File: src/rtl/dec_onehot_scan.sv
// dec_onehot_scan: registered binary-to-one-hot decoder with enable, load strobe and an
// optional free-running scan mode (digit/row select for multiplexed displays).
//
// Build option: define DEC_SCAN_MODE_EN to build the SCAN state, the prescaler and the
// wrap pulse. Without it, mode is ignored, the block acts as DIRECT whenever enable=1
// and wrap is tied low. The port list is the same in both builds.
//
// Parameters:
//   WIDTH       index width (1..6); output width is 2**WIDTH
//   DIV         scan step period in clock cycles (>= 1)
// Ports:
//   clk         system clock, rising edge
//   rst_n       asynchronous active-low reset
//   enable      1 = output active; 0 = output forced to zero, state frozen
//   mode        0 = direct, 1 = scan
//   load        single-cycle strobe: capture binary_in into the index
//   binary_in   index to load
//   decoder_out registered one-hot output, bit[index] set (all zero when disabled)
//   index_out   current registered index, valid in every state
//   wrap        one-cycle pulse after the scan index steps from max to 0

module dec_onehot_scan #(
  parameter int unsigned WIDTH = 4,
  parameter int unsigned DIV   = 4
) (
  input  logic                    clk,
  input  logic                    rst_n,
  input  logic                    enable,
  input  logic                    mode,
  input  logic                    load,
  input  logic [WIDTH-1:0]        binary_in,
  output logic [(2**WIDTH)-1:0]   decoder_out,
  output logic [WIDTH-1:0]        index_out,
  output logic                    wrap
);

  localparam int unsigned OutW = 2 ** WIDTH;

  typedef enum logic [1:0] {
    StIdle,
    StDirect,
    StScan
  } state_e;

  state_e           state_d;
  logic [WIDTH-1:0] index_q, index_d;
  logic [OutW-1:0]  dec_q, dec_d;

`ifdef DEC_SCAN_MODE_EN

  localparam int unsigned    PreW   = (DIV > 1) ? $clog2(DIV) : 1;
  localparam logic [PreW-1:0] PreMax = PreW'(DIV - 1);
  localparam logic [WIDTH-1:0] IdxMax = '1;

  state_e          state_q;
  logic [PreW-1:0] presc_q, presc_d;
  logic            wrap_q, wrap_d;

  always_comb begin
    state_d = StIdle;
    if (enable) begin
      state_d = mode ? StScan : StDirect;
    end

    index_d = index_q;
    presc_d = presc_q;
    wrap_d  = 1'b0;

    unique case (state_d)
      StIdle: begin
        // Everything held; load ignored.
      end
      StDirect: begin
        presc_d = '0;
        if (load) begin
          index_d = binary_in;
        end
      end
      StScan: begin
        if (load) begin
          // Load beats step, even on the terminal prescaler count.
          index_d = binary_in;
          presc_d = '0;
        end else if (state_q != StScan) begin
          // Entry edge: restart the period so the first step is DIV cycles away.
          presc_d = '0;
        end else if (presc_q == PreMax) begin
          presc_d = '0;
          index_d = index_q + 1'b1;
          wrap_d  = (index_q == IdxMax);
        end else begin
          presc_d = presc_q + 1'b1;
        end
      end
      default: begin
      end
    endcase

    dec_d = enable ? (OutW'(1) << index_d) : '0;
  end

  always_ff @(posedge clk or negedge rst_n) begin
    if (!rst_n) begin
      state_q <= StIdle;
      index_q <= '0;
      presc_q <= '0;
      wrap_q  <= 1'b0;
      dec_q   <= '0;
    end else begin
      state_q <= state_d;
      index_q <= index_d;
      presc_q <= presc_d;
      wrap_q  <= wrap_d;
      dec_q   <= dec_d;
    end
  end

  assign wrap = wrap_q;

`else

  // Scan hardware is not built: mode and DIV have no effect in this configuration.
  localparam int unsigned UnusedDiv = DIV;
  logic unused_mode;
  assign unused_mode = mode;

  always_comb begin
    state_d = enable ? StDirect : StIdle;
    index_d = index_q;

    unique case (state_d)
      StIdle: begin
      end
      StDirect: begin
        if (load) begin
          index_d = binary_in;
        end
      end
      default: begin
      end
    endcase

    dec_d = enable ? (OutW'(1) << index_d) : '0;
  end

  always_ff @(posedge clk or negedge rst_n) begin
    if (!rst_n) begin
      index_q <= '0;
      dec_q   <= '0;
    end else begin
      index_q <= index_d;
      dec_q   <= dec_d;
    end
  end

  assign wrap = 1'b0;

`endif

  assign decoder_out = dec_q;
  assign index_out   = index_q;

endmodule

File: config.mk
export PLATFORM = asap7
export DESIGN_NAME = dec_onehot_scan
export DESIGN_NICKNAME = d
export VERILOG_FILES = /design/src/rtl/dec_onehot_scan.sv
export SDC_FILE = /design/constraint.sdc
export NUM_CORES = 1
export LEC_CHECK = 0
export BUFFER_PORTS_ARGS = -buffer_cell BUFx2_ASAP7_75t_R
export CAP_MARGIN = 15
export CORE_UTILIZATION = 53
export CORNER = BC
export CTS_BUF_LIST = BUFx2_ASAP7_75t_R BUFx4_ASAP7_75t_R BUFx8_ASAP7_75t_R
export DETAILED_ROUTE_END_ITERATION = 7
export PLACE_DENSITY = 0.93
export SYNTH_ARGS = -nofsm -noshare
export SYNTH_HDL_FRONTEND = slang
export SYNTH_SLANG_ARGS = --single-unit
export TNS_END_PERCENT = 30
File: constraint.sdc
# times in ps, capacitances in fF
create_clock -name clk -period 150 [get_ports clk]
set_input_delay 15 -clock clk [delete_from_list [all_inputs] [get_ports clk]]
set_output_delay 15 -clock clk [all_outputs]
set_load 2 [all_outputs]
==> impl_metrics.yaml, run 1 <==
logic_synthesis:
  synth_top_cell_area_share: 0.577
  ys_ff_latch: 20
  yosysMostFrequentCell: "INVx1"
  ys_warn_count: 1
  synthTopCellsByArea: "DFFASRHQNx1 (58%), AND3x1 (10%), INVx1 (7.7%), AND3x2 (3.1%), OAI21x1 (2.7%)"
  synth-async-reset-ratio: 1.00
  ys_seq_area_frac: 0.577
  ys_types: 21
  syn_inst: 91
  synth_area_per_cell_um2: 0.144
  synth_flop_cell: "DFFASRHQNx1"
  synth_top_area_cell: "DFFASRHQNx1"
  synth_commonest_cells: "INVx1 (23), DFFASRHQNx1 (20), AND3x1 (15), AND3x2 (4)"
  syn_area_um2: 13.1
clock_tree:
  postCtsSetupBuffers: 0
  clk_path_buf_depth: 2
  cts_tree: "done"
  clk_pin_slew_worst_paths_ps: 24
  htree_levels: 1
  ctsResizeCount: 0
  clock_latency_ps: 34
  cts.sinks: 20
  clockRootBuffer: "BUFx2"
  postCtsHoldBufs: 2
  cts_made_buffers: 3
layout:
  nFillCells: 125
  diodes: 0
  multi_input_area_um2: 4.04
  syn2layout_area_growth_pct: 32.4
  drive_above_1_share: 0.359
  post-route-util: 0.728
  finalNetCount: 152
  regArea_um2: 7.58
worst_setup_path:
  cp_data_required_time_ps: 171
  critPathCaptureType: "flop"
  cp-start-kind: "flop"
  critPathSlowestCell: "DFFASRHQNx1"
  path_buf_inv: 1
  critPathMaxStageDelay_ps: 46
  crit_arrival_ps: 167
  path_max_fanout: 8
  critPathKind: "reg2reg"
  crit_chain: "INVx2 > OR2x4 > AND3x1 > AND3x2"
  crit_family: "simple AND/OR/NAND/NOR gates"
global_route:
  gr-total-overflow: 0
  grt_max_degree: 21
  grt_pass1_wl_um: 347
  grt_pass1_vias: 851
  grt_use_total: 0.0540
power:
  p_seq_frac: 0.413
  vdd_drop_max_uv: 6890
  p_leak_nw: 7.86
  combPwrFrac: 0.262
  switching_share: 0.342
  power.internal_w: 0.000234
  clkPwrFrac: 0.325
  power.total_w: 0.000355
  p_switching_w: 0.000121
  power.density_mw_per_mm2: 20400
sta:
  finalHoldViolCount: 0
  timing.fmax_mhz: 6880
  finalSetupTns_ps: 0
  whs_ps: 2.69
  layout_setup_ws_ps: 4.56
  period_minus_slack_ps: 145
  grt_setup_unrepaired: "no"
  slew_headroom: 0.803
  fin_skew_ps: 2.85
  finalCritPeriodShare: 0.970
  slew_viol_final: 0
  setup-violations-final: 0
  worst_pin_slew_ps: 63.0
placed_design:
  dp_worst_setup_slack_ps: 9.18
  portBuffers: 27
  hpwl_um: 168
  gp_congestion: 0.522
die:
  ioPinCount: 30
  start_util: 0.550
  row_count: 18
  die_h_um: 6.98
  dieWidth_um: 6.98
  core_um2: 23.9
  die_area_um2: 48.7
status:
  outcome: "finished clean"
detailed_routing:
  drt-initial-drc-count: 10
  wire_per_inst_um: 1.11
  dr.pass1.iters: 2
  wirelength_um: 198
  drcViolationCount: 0
  vias: 867
  route.m4.wl_um: 14
  wl_m3_um: 101
  final_antenna_net_count: 0
  routed_via_density: 4.87
  wirelength_m2_um: 72
worst_hold_path:
  hold_path_class: "in2reg"
run:
  maxCapViolCount: 0
[through the flow]
| step | instances | area [um2] |
|---|---|---|
| floorplan | 110 | 14.0 |
| global placement | 172 | 16.9 |
| detailed placement | 172 | 16.9 |
| CTS | 178 | 17.4 |
| global route | 178 | 17.4 |
| finish | 178 | 17.4 |
[sequential cells by signal (all words and copies together), names as in the netlist]
signal and count:
decoder_out 16, index_out 4
[area by class of cell]
cell class	count	area share
flip-flops and latches	20	0.436
multi-input cells	41	0.232
repair buffers	30	0.127
inverters	26	0.0696
well taps	36	0.0604
tie cells	21	0.0528
clock buffers	4	0.0226
[worst paths after layout]
kind	startpoint	to	slack, ps	cells after the start
hold / removal	binary_in[2]	index_out[2]$_DFF_PN0_	3	3
setup reg to reg	index_out[3]$_DFF_PN0_	decoder_out[13]$_DFF_PN0_	5	4
max in group asynchronous	rst_n	decoder_out[4]$_DFF_PN0_	127	3
hold reg to reg	index_out[3]$_DFF_PN0_	index_out[3]$_DFF_PN0_	52	2
min in group asynchronous	rst_n	index_out[3]$_DFF_PN0_	7	3
setup / recovery	index_out[3]$_DFF_PN0_	decoder_out[13]$_DFF_PN0_	5	4
[worst register-to-register path, stage by stage (launching register included)]
cell,delay [ps]
DFFASRHQNx1,46
INVx2,10
OR2x4,20
AND3x1,32
AND3x2,26
[cell families after synthesis]
logic type	share of synthesized area
AO/OA/AOI/OAI	0.0710
buffers and inverters	0.109
flip-flops	0.577
other	0.00666
AND/OR/NAND/NOR	0.236
[layout by cell type (no fill, tap or decap), drive strengths merged]
cell,n
TIEHI,20
DFFASRHQN,20
OAI21,3
OA21,2
NAND2,5
OR3,1
OR2,3
AND4,1
AND2,1
AOI21,1
INV,26
TIELO,1
NOR2,2
AND3,19
BUF,34
AO21,3
[power groups by stage]
stage	logic (W)	registers, W	clock network [W]
6_report	0.0000930	0.000147	0.000115
5_1_grt	0.0000977	0.000147	0.000120
4_1_cts	0.0000930	0.000147	0.000116
3_5_place_dp	0.0000916	0.000151	0
3_3_place_gp	0.0000903	0.000150	0
2_1_floorplan	0.0000639	0.000151	0
[metal layers]
layer  global-route usage  vias to the layer above  part of all wire
M4                 0.0230                       17             0.071
M7                      0                        -                 0
M1                      -                      354                 -
M5                 0.0270                        0             0.051
M2                  0.105                      452              0.36
M3                  0.110                       44              0.51
M6                      0                        0                 0
Note: power is estimated with default switching activity, not from simulation.
==> inputs of run 2 (changes only) <==
Settings changed: PLACE_DENSITY 0.93 to 0.82.
==> impl_metrics.yaml, run 2 (synthesis gave the netlist of run 1 again) <==
power:
  p_leak_nw: 7.89
  combPwrFrac: 0.261
  power.internal_w: 0.000234
  switching_share: 0.345
  power.density_mw_per_mm2: 20500
  power.total_w: 0.000357
  vdd_drop_max_uv: 8090
  clkPwrFrac: 0.328
  p_seq_frac: 0.411
  p_switching_w: 0.000123
worst_setup_path:
  critPathCaptureType: "output port"
  r2r-start: "index_out[3]$_DFF_PN0_"
  cp-start-kind: "flop"
  cp_data_required_time_ps: 135
  path_max_fanout: 3
  crit_arrival_ps: 128
  crit_chain: "BUFx3 > INVx1 > BUFx2"
  ff2ff_path_depth: 4
  cp-endpoint: "index_out[0]"
  critPathKind: "reg2out"
  critPathLaunch: "index_out[0]$_DFF_PN0_"
  crit_family: "flip-flops"
  critPathMaxStageDelay_ps: 52
  cp.depth: 3
  path_buf_inv: 3
  reg2reg_slack_ps: 10
  r2r-end: "decoder_out[9]$_DFF_PN0_"
  critPathSlowestCell: "DFFASRHQNx1"
sta:
  finalHoldViolCount: 0
  worst_pin_slew_ps: 60.4
  finalCritPeriodShare: 0.951
  slew_headroom: 0.811
  finalSetupTns_ps: 0
  slew_viol_final: 0
  setup-violations-final: 0
  fin_skew_ps: 2.33
  layout_setup_ws_ps: 7.36
  period_minus_slack_ps: 143
  timing.fmax_mhz: 7010
  grt_setup_unrepaired: "no"
die:
  start_util: 0.550
  ioPinCount: 30
  row_count: 18
  core_um2: 23.9
  die_h_um: 6.98
  die_area_um2: 48.7
  dieWidth_um: 6.98
layout:
  largest_reg_flops: 16
  fin_area_um2: 17.4
  drive_above_1_share: 0.366
  finalNetCount: 152
  final_cell_count_no_fill: 178
  syn2layout_area_growth_pct: 32.5
  final_cell_mix: "BUFx2 (32), INVx1 (23), DFFASRHQNx1 (20), TIEHIx1 (20), AND3x1 (14)"
  diodes: 0
  nFillCells: 135
  layout_commonest_cell: "BUFx2"
detailed_routing:
  wire_per_inst_um: 1.11
  routed_via_density: 4.94
  dr.pass1.iters: 2
  vias: 879
  wirelength_um: 197
  final_antenna_net_count: 0
  drt-initial-drc-count: 17
  drcViolationCount: 0
clock_tree:
  clk_pin_slew_worst_paths_ps: 24
  clock_latency_ps: 33
  clockRootBuffer: "BUFx2"
  cts_tree: "done"
  cts_made_buffers: 3
  htree_levels: 1
  clk_path_buf_depth: 2
  cts.sinks: 20
status:
  outcome: "finished clean"
placed_design:
  gp_congestion: 0.494
  dpl_cell_area_um2: 16.9
  hpwl_um: 163
  dp_worst_setup_slack_ps: 9.57
  portBuffers: 27
  dpl.cell_count: 172
global_route:
  grt_pass1_vias: 840
  grt_max_degree: 21
  grt_use_total: 0.0555
  grt_pass1_wl_um: 348
  gr-total-overflow: 0
worst_hold_path:
  hold_path_class: "in2reg"
  min_path_cells: 3
run:
  maxCapViolCount: 0
[run 2: changes by cell type in the layout (fill, tap and decap cells not counted)]
cell    delta
AND3x2     +1
AND3x1     -1
[run 2: how the worst min path moves through the flow]
stage	from	endpoint	slack, ps
floorplan	rst_n	decoder_out[0]$_DFF_PN0_	-2
global placement	rst_n	decoder_out[9]$_DFF_PN0_	24
detailed placement	rst_n	decoder_out[13]$_DFF_PN0_	24
CTS	binary_in[2]	index_out[2]$_DFF_PN0_	3
global route	binary_in[2]	index_out[2]$_DFF_PN0_	3
finish	binary_in[0]	index_out[0]$_DFF_PN0_	3
[run 2: timing repair]
item	in CTS	in global routing
hold buffers	2	0
setup buffers	0	0
setup endpoints to repair	0	2
endpoints found under the hold margin	20	0
resized for setup	0	1
[run 2: cell type report]
class	instances	area (um2)	area share
well taps	36	1.05	0.0603
tie cells	21	0.919	0.0528
flip-flops and latches	20	7.58	0.436
clock buffers	4	0.394	0.0226
inverters	26	1.21	0.0695
multi-input cells	41	4.05	0.233
repair buffers	30	2.20	0.126
[run 2: worst min-delay path: stages]
cell and delay (ps):
BUFx2 13, OAI21x1 17, INVx4 6
[run 2: per-layer routing]
layer	vias up	track usage	routed length [um]
M1	354	-	-
M2	454	0.112	65
M3	58	0.108	98
M4	13	0.0187	20
M5	0	0.0357	12
M6	0	0	0
M7	-	0	0
[run 2: power by group through the flow]
stage / Combinational (W) / Clock, W / Sequential (W)
floorplan: 0.0000639 / 0 / 0.000151
global placement: 0.0000907 / 0 / 0.000151
detailed placement: 0.0000920 / 0 / 0.000151
CTS: 0.0000934 / 0.000117 / 0.000147
global route: 0.0000986 / 0.000122 / 0.000147
finish: 0.0000933 / 0.000117 / 0.000147
[run 2: per-stage QoR]
step	utilization	hold slack [ps]
floorplan	-	-1.90
global placement	0.706	23.6
detailed placement	0.706	24.0
CTS	0.728	2.63
global route	0.729	2.94
finish	0.729	3.30
==> inputs of run 3 (changes only) <==
Settings changed: CORE_MARGIN set to 1.2, CORE_UTILIZATION 53 to 50, PLACE_DENSITY 0.82 to 0.78.
==> impl_metrics.yaml, run 3 (synthesis gave the netlist of run 1 again) <==
layout:
  nFillCells: 139
  drive_above_1_share: 0.366
  final_cell_count_no_fill: 178
  diodes: 0
  regArea_um2: 7.58
  final_cell_mix: "BUFx2 (32), INVx1 (23), DFFASRHQNx1 (20), TIEHIx1 (20), AND3x1 (14)"
  multi_input_area_um2: 4.05
  largest_reg_flops: 16
  syn2layout_area_growth_pct: 32.5
  layout_commonest_cell: "BUFx2"
  finalNetCount: 152
sta:
  setup-violations-final: 0
  slew_headroom: 0.805
  whs_ps: 2.54
  slew_viol_final: 0
  timing.fmax_mhz: 7070
  fin_skew_ps: 3.36
  finalSetupTns_ps: 0
  layout_setup_ws_ps: 8.52
  period_minus_slack_ps: 141
  finalHoldViolCount: 0
  finalCritPeriodShare: 0.943
  worst_pin_slew_ps: 62.3
  grt_setup_unrepaired: "no"
die:
  die_h_um: 7.53
  row_count: 18
  dieWidth_um: 7.53
  ioPinCount: 30
  die_area_um2: 56.6
  start_util: 0.533
  core_um2: 24.7
power:
  p_leak_nw: 7.89
  vdd_drop_max_uv: 9670
  power.total_w: 0.000356
  power.density_mw_per_mm2: 20500
worst_setup_path:
  crit_arrival_ps: 126
  r2r-start: "index_out[3]$_DFF_PN0_"
  critPathMaxStageDelay_ps: 51
  cp_data_required_time_ps: 135
  r2r-end: "decoder_out[13]$_DFF_PN0_"
  critPathCaptureType: "output port"
  crit_chain: "BUFx3 > INVx1 > BUFx2"
  reg2reg_slack_ps: 10
  critPathSlowestCell: "DFFASRHQNx1"
  critPathKind: "reg2out"
  ff2ff_path_depth: 4
  path_max_fanout: 3
  cp-start-kind: "flop"
placed_design:
  gp_congestion: 0.477
  dpl.cell_count: 172
  hpwl_um: 173
  portBuffers: 27
  dp_worst_setup_slack_ps: 7.63
global_route:
  grt_max_degree: 21
  grt_pass1_vias: 843
  grt_pass1_wl_um: 370
  gr-total-overflow: 0
  grt_use_total: 0.0500
clock_tree:
  cts_tree: "done"
  htree_levels: 1
  clk_pin_slew_worst_paths_ps: 25
  clk_path_buf_depth: 2
  clockRootBuffer: "BUFx2"
  cts_made_buffers: 3
  cts.sinks: 20
  clock_latency_ps: 34
status:
  outcome: "finished clean"
worst_hold_path:
  min_to: "index_out[2]$_DFF_PN0_"
  min_path_cells: 3
  hp-start: "binary_in[2]"
  hold_path_class: "in2reg"
run:
  maxCapViolCount: 0
detailed_routing:
  drt-initial-drc-count: 22
  drcViolationCount: 0
  final_antenna_net_count: 0
  routed_via_density: 4.87
  dr.pass1.iters: 2
  wire_per_inst_um: 1.20
  vias: 866
  wirelength_um: 214
==> run 3: cell counts in the layout (fill, tap and decap cells not counted) <==
Identical to the previous run, type by type.
==> run 3: critical path: cells and delay by family (launching register included) <==
kind                   cells  cell delay (ps)
flip-flops                 1               51
buffers and inverters      3               41
==> run 3: how the worst max path moves through the flow <==
stage	startpoint	endpoint	depth (start not counted)
2_1_floorplan	index_out[3]$_DFF_PN0_	decoder_out[13]$_DFF_PN0_	4
3_3_place_gp	index_out[3]$_DFF_PN0_	decoder_out[13]$_DFF_PN0_	4
3_5_place_dp	index_out[3]$_DFF_PN0_	decoder_out[9]$_DFF_PN0_	4
4_1_cts	index_out[3]$_DFF_PN0_	decoder_out[13]$_DFF_PN0_	4
5_1_grt	index_out[0]$_DFF_PN0_	index_out[0]	3
6_report	index_out[0]$_DFF_PN0_	index_out[0]	3
==> run 3: cell type report <==
type | instances | share of cell area
clock buffers | 4 | 0.0226
inverters | 26 | 0.0695
multi-input cells | 41 | 0.233
flip-flops and latches | 20 | 0.436
well taps | 36 | 0.0603
tie cells | 21 | 0.0528
repair buffers | 30 | 0.126
==> run 3: metrics by stage <==
stage	instance area (um2)	utilization
2_1_floorplan	14.0	-
3_3_place_gp	16.9	0.683
3_5_place_dp	16.9	0.683
4_1_cts	17.4	0.705
5_1_grt	17.4	0.706
6_report	17.4	0.706
==> run 3: repair_timing <==
item / 4_1_cts / 5_1_grt
hold endpoints to repair: 20 / 0
setup buffers: 0 / 0
resized for setup: 0 / 1
endpoints found under the setup margin: 0 / 1
hold buffers: 2 / 0
==> run 3: layer usage <==
layer	share of wire	global-route usage	routed length, um	vias to the layer above
M7	0	0	0	-
M1	-	-	-	354
M4	0.093	0.0266	20	10
M6	0	0	0	0
M5	0.033	0.0184	7	0
M3	0.49	0.0969	105	46
M2	0.38	0.105	81	456
==> run 3: power by group <==
part           internal (W)  leakage (nW)  switching [W]  total (W)
clock             0.0000571         0.283      0.0000592   0.000116
sequential         0.000140          2.10     0.00000662   0.000146
combinational     0.0000370          5.51      0.0000568  0.0000938
